==> config.mk <==
export PLATFORM = ihp-sg13g2
export DESIGN_NAME = sr_ff_bank
export DESIGN_NICKNAME = d
export VERILOG_FILES = /design/src/rtl/sr_ff_bank.sv
export SDC_FILE = /design/constraint.sdc
export NUM_CORES = 1
export LEC_CHECK = 0
export BUFFER_PORTS_ARGS = -buffer_cell sg13g2_buf_4
export CORE_AREA = 18 18 81 84
export DETAILED_ROUTE_END_ITERATION = 8
export DIE_AREA = 0 0 99 102
export PLACE_DENSITY = 0.66
export SKIP_LAST_GASP = 1
export SYNTH_ARGS = -nofsm -noshare
export SYNTH_HDL_FRONTEND = slang
export SYNTH_SLANG_ARGS = --single-unit
==> constraint.sdc <==
create_clock -name clk -period 1.2 [get_ports clk]
set_clock_uncertainty 0.2 [all_clocks]
set_input_delay 0.12 -clock clk [delete_from_list [all_inputs] [get_ports clk]]
set_output_delay 0.12 -clock clk [all_outputs]
set_load 0.05 [all_outputs]
==> src/rtl/sr_ff_bank.sv <==
// Bank of independent clocked SR flip-flops with a configurable S=R=1 response,
// sticky per-channel conflict flags and a saturating conflict-cycle counter.
module sr_ff_bank #(
  parameter int unsigned WIDTH    = 4,
  parameter int unsigned INV_MODE = 0,
  parameter int unsigned CNT_W    = 8
) (
  input  logic             clk,
  input  logic             reset,
  input  logic             en,
  input  logic [WIDTH-1:0] S,
  input  logic [WIDTH-1:0] R,
  input  logic             clr_flags,
  output logic [WIDTH-1:0] Q,
  output logic [WIDTH-1:0] Q_n,
  output logic [WIDTH-1:0] conflict,
  output logic [CNT_W-1:0] conflict_cnt
);

  localparam logic [CNT_W-1:0] CntMax = '1;

  logic [WIDTH-1:0] q_q, q_d;
  logic [WIDTH-1:0] flag_q, flag_d;
  logic [CNT_W-1:0] cnt_q, cnt_d;
  logic [WIDTH-1:0] both;

  assign both = S & R;

  always_comb begin
    q_d = q_q;
    if (en) begin
      for (int unsigned i = 0; i < WIDTH; i++) begin
        case ({S[i], R[i]})
          2'b10:   q_d[i] = 1'b1;
          2'b01:   q_d[i] = 1'b0;
          2'b11: begin
            case (INV_MODE)
              1:       q_d[i] = 1'b1;
              2:       q_d[i] = 1'b0;
              3:       q_d[i] = ~q_q[i];
              default: q_d[i] = q_q[i];
            endcase
          end
          default: q_d[i] = q_q[i];
        endcase
      end
    end
  end

  // Clear is applied before a same-cycle conflict is recorded.
  always_comb begin
    flag_d = clr_flags ? '0 : flag_q;
    cnt_d  = clr_flags ? '0 : cnt_q;
    if (en && (|both)) begin
      flag_d = flag_d | both;
      if (cnt_d != CntMax) begin
        cnt_d = cnt_d + CNT_W'(1);
      end
    end
  end

  always_ff @(posedge clk) begin
    if (reset) begin
      q_q    <= '0;
      flag_q <= '0;
      cnt_q  <= '0;
    end else begin
      q_q    <= q_d;
      flag_q <= flag_d;
      cnt_q  <= cnt_d;
    end
  end

  assign Q            = q_q;
  assign Q_n          = ~q_q;
  assign conflict     = flag_q;
  assign conflict_cnt = cnt_q;

endmodule

==> results.md, run 1 <==
| Metric | Value |
|:---|:---|
| Post-Layout Cell Count | 177 |
| Fin worst setup slack | 0.0401 ns |
| Static leakage | 112 nW |
| Placeable core region | 4010 sq um |
| CP Buf/Inv Count | 1 |
| Sequential-to-total area share from yosys stat | 0.498 |
| Reg clk slew, reported paths | 0.06 ns |
| CP max stage delay | 0.21 ns |
| Worst Path Class, Setup | flip-flop to flip-flop |
| Rel. slew slack | 0.907 |
| Pins Over Slew Limit | 0 |
| Startpoint type of the worst setup path | flip-flop |
| Result of the run | finished clean |
| Synth-to-layout area growth | 57.6% |
| Count of synthesis-stage warnings from yosys | 1 |
| Crit Path Max Fanout | 4 |
| Skew-Pair Late Insertion Delay | 0.19 ns |
| Total congestion overflow after global routing | 0 |
| Required time worst endpoint | 1.06 ns |
| Detailed-route wire length | 3900 um |
| Pre-CTS setup slack | 0.00651 ns |
| Floorplan die width | 99 um |
| Unrepaired setup endpoints after global routing | yes |
| Root cell of the clock tree | sg13g2_buf_2 |
| Pin count of the biggest net entering global routing | 9 |
| Number of top-level pins | 32 |
| Via count of the first global-routing pass | 906 |
| Depth of the worst register-to-register path | 5 |
| Number of well taps | 0 |
| Total GRT Usage | 0.0550 |
| Buffer depth of the longest clock path | 2 |
| Number of max-fanout violations in the final report | 0 |
| DP Cell Count | 149 |
| Post-synthesis cell count | 100 |
| Worst voltage drop across the vdd grid | 4540 uV |
| Floorplan die area | 10100 sq um |
| Number of detailed-route iterations in the first pass | 4 |
| First-pass GRT wire length | 5880 um |
| Number of cells on the critical path | 5 |
| Cell class contributing the biggest share of worst-path delay | simple AND/OR/NAND/NOR gates |
| Total DRC errors in the routed layout | 0 |
| Layout cell share with drive strength beyond 1 | 0.254 |
| Total Nets Final | 188 |
| Final standard cell area without fillers | 2480 sq um |
| Number of clock sinks seen by CTS | 16 |
| CTS tree | built |
| Number of buffers inserted during clock tree synthesis | 5 |
| Nature of the critical path endpoint | flip-flop |
| Post-synthesis register bit count | 16 |
| Slew of the pin with the lowest slew margin | 0.233 ns |
| Post-synth cell types | 24 |
| Buffers on Ports | 31 |
| Total number of vias | 963 |
| Placement Rows | 17 |
| Most prevalent standard cell on the critical path | sg13g2_and4_1 |
| Mapped cell area | 1570 sq um |
| Final count of hold timing violations | 0 |
| Total of cells resized after clock tree synthesis | 0 |
| FMAX | 0.862 GHz |
| Placed instance area | 2160 sq um |
| Initial antenna violation count | 0 |
| Synthesized area per cell | 15.7 sq um |
| Type of the worst min-delay path | input pin to flip-flop |
| Signal arrival time at the worst endpoint | 1.02 ns |
| Setup Viol. Count Final | 0 |
| Number of violations of the max-capacitance limit | 0 |
| DRT iter0 DRCs | 96 |
| Initial cell density of the core | 0.392 |
| Areal power density over the cells | 471 nW/um^2 |
| Filler cell count | 220 |
| Slowest library cell on the worst path | sg13g2_dfrbpq_2 |
| WL/cell | 22.0 um |
| Worst-path cell chain | and4_1 -> and4_1 -> nand4_1 -> buf_2 -> o21ai_1 |
| Layout Utilization | 0.618 |
| H-tree levels | 2 |
| Placed wire-length estimate after detailed placement | 2740 um |
| Count of cells along the worst hold path | 4 |
| Post-DR vias/cell | 5.44 |
| Last weighted congestion value of the routability-driven placer | 0.494 |
| Antenna-violating nets left | 0 |
| Post-layout min period | 1.16 ns |
| Fin crit share | 0.967 |
| Antenna Diode Count | 0 |
| Chip height | 102 um |
[cell type report]
type	count	area, sq um	area share
sequential	16	795	0.321
inverter	9	49.0	0.0198
tie	16	116	0.0469
clock buffer	8	67.1	0.0271
multi-input combinational	72	719	0.290
timing repair buffer	56	733	0.296
[cells in the mapped netlist, drive strengths merged]
| master | count | area, sq um |
|---|---|---|
| a21oi | 13 | 123 |
| nor3 | 3 | 27.2 |
| nor2 | 4 | 29.0 |
| nor2b | 3 | 30.8 |
| o21ai | 8 | 72.6 |
| and3 | 1 | 12.7 |
| nand4 | 3 | 32.7 |
| dfrbpq | 16 | 784 |
| or4 | 1 | 14.5 |
| nand3b | 1 | 12.7 |
| nand2 | 6 | 43.5 |
| xnor2 | 2 | 29.0 |
| tiehi | 1 | 7.26 |
| and4 | 5 | 72.6 |
| and2 | 2 | 18.1 |
| or2 | 2 | 18.1 |
| buf | 2 | 14.5 |
| nand2b | 4 | 36.3 |
| mux2 | 1 | 18.1 |
| inv | 9 | 49.0 |
| a22oi | 5 | 54.2 |
| nand3 | 8 | 72.6 |
[worst paths after layout]
| path | slack, ns | startpoint | end |
|---|---|---|---|
| worst max-delay path | 0.04 | conflict_cnt[4] | conflict_cnt[1] |
| worst min-delay path | 0.02 | R[3] | Q[3] |
| worst max register to register | 0.04 | conflict_cnt[4] | conflict_cnt[1] |
| worst min register to register | 0.12 | conflict[0] | conflict[0] |
[layer usage]
layer	global-route usage	wire [um]
Metal4	0	92
Metal3	0.0806	1590
Metal2	0.146	2210
Metal5	0	0
[power by group]
part | internal [mW] | switching [mW]
logic | 0.0800 | 0.102
clock network | 0.110 | 0.126
registers | 0.739 | 0.00808
[cells by family (layout without fill, tap and decap cells)]
logic type                Yosys count  count (layout)  synth area share
AOI/OAI and AO/OA                  26              26             0.159
xor gates and xnor gates            2               2            0.0185
buffers and inverters              11              73            0.0404
DFF                                16              16             0.498
muxes                               1               1            0.0115
other                               1              16           0.00461
and+or+nand+nor                    43              43             0.268
[worst reg2reg max path, stage delays in order (launching register included)]
cell             delay [ns]
sg13g2_dfrbpq_2        0.21
sg13g2_and4_1          0.19
sg13g2_and4_1          0.18
sg13g2_nand4_1         0.09
sg13g2_buf_2           0.11
sg13g2_o21ai_1         0.04
[repair_timing]
item | CTS | global route
setup buffers | 0 | 9
endpoints found under the setup margin | 3 | 3
hold endpoints to repair | 11 | 0
hold buffers | 11 | 0
pin swaps | 1 | 1
[state kept, by name (all words and copies together), names as in the netlist]
register / flops
Q: 4
conflict_cnt: 8
conflict: 4
[layout by cell type (no fill, tap or decap), drive strengths merged, types with 2 or more instances in the layout]
master,count
nand4,3
nand2b,4
inv,9
a22oi,5
and2,2
o21ai,8
tiehi,16
dfrbpq,16
dlygate4sd3,11
xnor2,2
or2,2
nand3,8
and4,5
nor3,3
a21oi,13
nor2,4
nor2b,3
buf,53
nand2,6
[through the flow]
step	TNS, ns	hold WS, ns	power (mW)
floorplan	0	0.0293	0.845
global placement	0	0.0889	0.915
detailed placement	0	0.0857	0.917
CTS	0	0.0156	1.17
global route	-0.0242	0.0103	1.21
finish	0	0.0181	1.17
(Power assumes the default switching activity.)
==> run 2, diff against run 1 <==
CTS_CLUSTER_SIZE = 8   (was unset)
clock period = 1.3 ns   (was 1.2 ns; I/O delays follow)
==> run 2 against run 1 <==
Power decreased by 10%. Routed wire length down 0.92%. Non-clock buffer count fell by 6. First-iteration DRC count decreased by 41%. Die area stayed put. Combinational power is 5% lower. Register-to-register slack gained 0.07 ns. Highest routed layer unchanged. Cell count down 5.1%. Global-route usage grew 0.18 points. Utilization shrank 1.2 points. Clock power fell by 23%.
==> results.md, run 2 (synthesis results as in run 1) <==
| Metric | Value | vs previous |
|:---|:---|:---|
| Result of the run | finished clean |  |
| Number of top-level pins | 32 | unchanged |
| Most prevalent standard cell on the critical path | sg13g2_dlygate4sd3_1 |  |
| Fraction of power consumed by sequential logic | 0.659 | +0.018 |
| Post-DR vias/cell | 5.48 | +0.76% |
| Startpoint type of the worst setup path | input pin |  |
| Setup Viol. Count Final | 0 | unchanged |
| Worst voltage drop across the vdd grid | 3450 uV | -24% |
| Buffers on Ports | 31 | unchanged |
| Sw Pwr | 211 uW | -11% |
| Launching element of the worst setup path | S[1] |  |
| Wire length on Metal2 | 2200 um | -0.68% |
| Antenna-violating nets left | 0 | unchanged |
| Initial antenna violation count | 0 | unchanged |
| Placeable core region | 4010 sq um | unchanged |
| Final-layout worst hold slack | 0.00430 ns | -0.0138 ns |
| Unrepaired setup endpoints after global routing | no |  |
| Pins Over Slew Limit | 0 | unchanged |
| Sw Ratio | 0.201 | -0.00163 |
| Aggregate negative setup slack | 0 ns | unchanged |
| CP max stage delay | 0.40 ns | +0.19 ns |
| Floorplan die area | 10100 sq um | unchanged |
| Antenna Diode Count | 0 | unchanged |
| CTS tree | built |  |
| Skew-Pair Late Insertion Delay | 0.19 ns | about the same |
| FMAX | 0.791 GHz |  |
| Total congestion overflow after global routing | 0 | unchanged |
| Number of max-fanout violations in the final report | 0 | unchanged |
| Filler cell count | 234 | +6.4% |
| Pin count of the biggest net entering global routing | 9 | unchanged |
| Buffer depth of the longest clock path | 2 | unchanged |
| First-pass GRT wire length | 6080 um | +3.4% |
| Type of the worst min-delay path | input pin to flip-flop |  |
| Source of the worst register-to-register timing path | conflict_cnt[3] |  |
| Via count of the first global-routing pass | 973 | +7.4% |
| WL/cell | 23.0 um | +4.4% |
| DRT iter0 DRCs | 57 | -41% |
| Final count of hold timing violations | 0 | unchanged |
| Worst Path Class, Setup | input pin to flip-flop |  |
| Routed length on Metal3 | 1590 um | +0.38% |
| Reg clk slew, reported paths | 0.05 ns | about the same |
| Root cell of the clock tree | sg13g2_buf_2 |  |
| Placed wire-length estimate after detailed placement | 2910 um | +6.1% |
| Fin crit share | 0.972 |  |
| Number of well taps | 0 | unchanged |
| Nature of the critical path endpoint | flip-flop |  |
| Areal power density over the cells | 430 nW/um^2 | -8.6% |
| Rel. slew slack | 0.909 | +0.00234 |
| Placement Rows | 17 | unchanged |
| Number of detailed-route iterations in the first pass | 4 | unchanged |
| Required time worst endpoint | 1.16 ns | +0.10 ns |
| Crit Path Max Fanout | 2 | -2 |
| Chip height | 102 um | unchanged |
| Fin worst setup slack | 0.0359 ns | -0.00416 ns |
| Worst-path cell chain | buf_4 -> dlygate4sd3_1 -> nand3_1 -> dlygate4sd3_1 -> a21oi_1 |  |
| Total GRT Usage | 0.0567 | +0.00177 |
| Detailed-route wire length | 3860 um | -0.92% |
| Post-layout min period | 1.26 ns |  |
| Number of buffers inserted during clock tree synthesis | 5 | unchanged |
| Last weighted congestion value of the routability-driven placer | 0.477 | -3.3% |
| H-tree levels | 2 | unchanged |
| Total Nets Final | 182 | -3.2% |
| Signal arrival time at the worst endpoint | 1.13 ns | +0.11 ns |
| Hold_sp | R[3] |  |
| Initial cell density of the core | 0.392 | unchanged |
| Commonest non-fill, non-tap cells in the layout | sg13g2_buf_4 (31), sg13g2_tiehi (16), sg13g2_dfrbpq_1 (14), sg13g2_dlygate4sd3_1 (14), sg13g2_a21oi_1 (12) |  |
| Largest register FFs | 8 | unchanged |
| Post-CTS Setup Inserts | 0 | unchanged |
| Slew of the pin with the lowest slew margin | 0.227 ns | -0.00586 ns |
| Synth-to-layout area growth | 54.6% |  |
| Clock Power Share | 0.175 | -0.028 |
| Floorplan die width | 99 um | unchanged |
| Comb pwr share | 0.165 | +0.009 |
| Number of violations of the max-capacitance limit | 0 | unchanged |
| Total number of vias | 921 | -4.4% |
| Most common cell after layout, fill and taps aside | sg13g2_buf_4 |  |
| Slowest library cell on the worst path | sg13g2_dlygate4sd3_1 |  |
| Metal4 wirelength from detailed routing | 65 um | -29% |
| Layout cell share with drive strength beyond 1 | 0.238 | -0.0161 |
| Number of clock sinks seen by CTS | 16 | unchanged |
| Static leakage | 112 nW | -0.48% |
| Internal power | 836 uW | -10% |
| Layout Utilization | 0.606 | -0.0118 |
| Pre-CTS setup slack | 0.0838 ns | +0.0773 ns |
| Total DRC errors in the routed layout | 0 | unchanged |
-- run 2: what timing repair did --
| item | CTS | global route |
|---|---|---|
| hold buffers | 12 | 3 |
| hold endpoints to repair | 9 | 4 |
| endpoints found under the setup margin | 0 | 4 |
| resized for setup | 0 | 2 |
-- run 2: area by class of cell --
| cell class | count | area (sq um) | area share |
|---|---|---|---|
| clock buffers | 5 | 45.4 | 0.0187 |
| tie cells | 16 | 116 | 0.0478 |
| inverters | 9 | 49.0 | 0.0201 |
| repair buffers | 50 | 715 | 0.294 |
| flip-flops and latches | 16 | 787 | 0.324 |
| multi-input cells | 72 | 719 | 0.296 |
-- run 2: per-stage QoR --
step                      std cells  cell area [sq um]  power, mW
after floorplan                 115               1680      0.778
after global placement          149               2150      0.844
after detailed placement        149               2150      0.846
after CTS                       166               2400       1.04
after global routing            168               2430       1.09
final                           168               2430       1.05
-- run 2: final timing paths --
path / endpoint / slack, ns / depth (start not counted)
min: Q[3] / 0.004 / 4
max: conflict[1] / 0.04 / 5
min reg2reg: conflict[2] / 0.11 / 2
max reg2reg: conflict_cnt[3] / 0.11 / 4
-- run 2: power by group through the flow --
stage	clock network (mW)	registers (mW)	logic, mW
after floorplan	0	0.722	0.0562
after global placement	0	0.698	0.145
after detailed placement	0	0.699	0.147
after CTS	0.189	0.689	0.167
after global routing	0.210	0.690	0.187
final	0.183	0.690	0.173
-- run 2: critical path, delay by kind of cell --
family,cells,cell delay (ns)
simple gates,1,0.09
buf+inv,3,0.85
compound gates,1,0.06
-- run 2: layer usage --
metal	part of all wire	global-route usage	up-vias
Metal4	0.017	0	0
Metal2	0.57	0.148	411
Metal3	0.41	0.0855	18
Metal1	-	-	492
Metal5	0	0	-
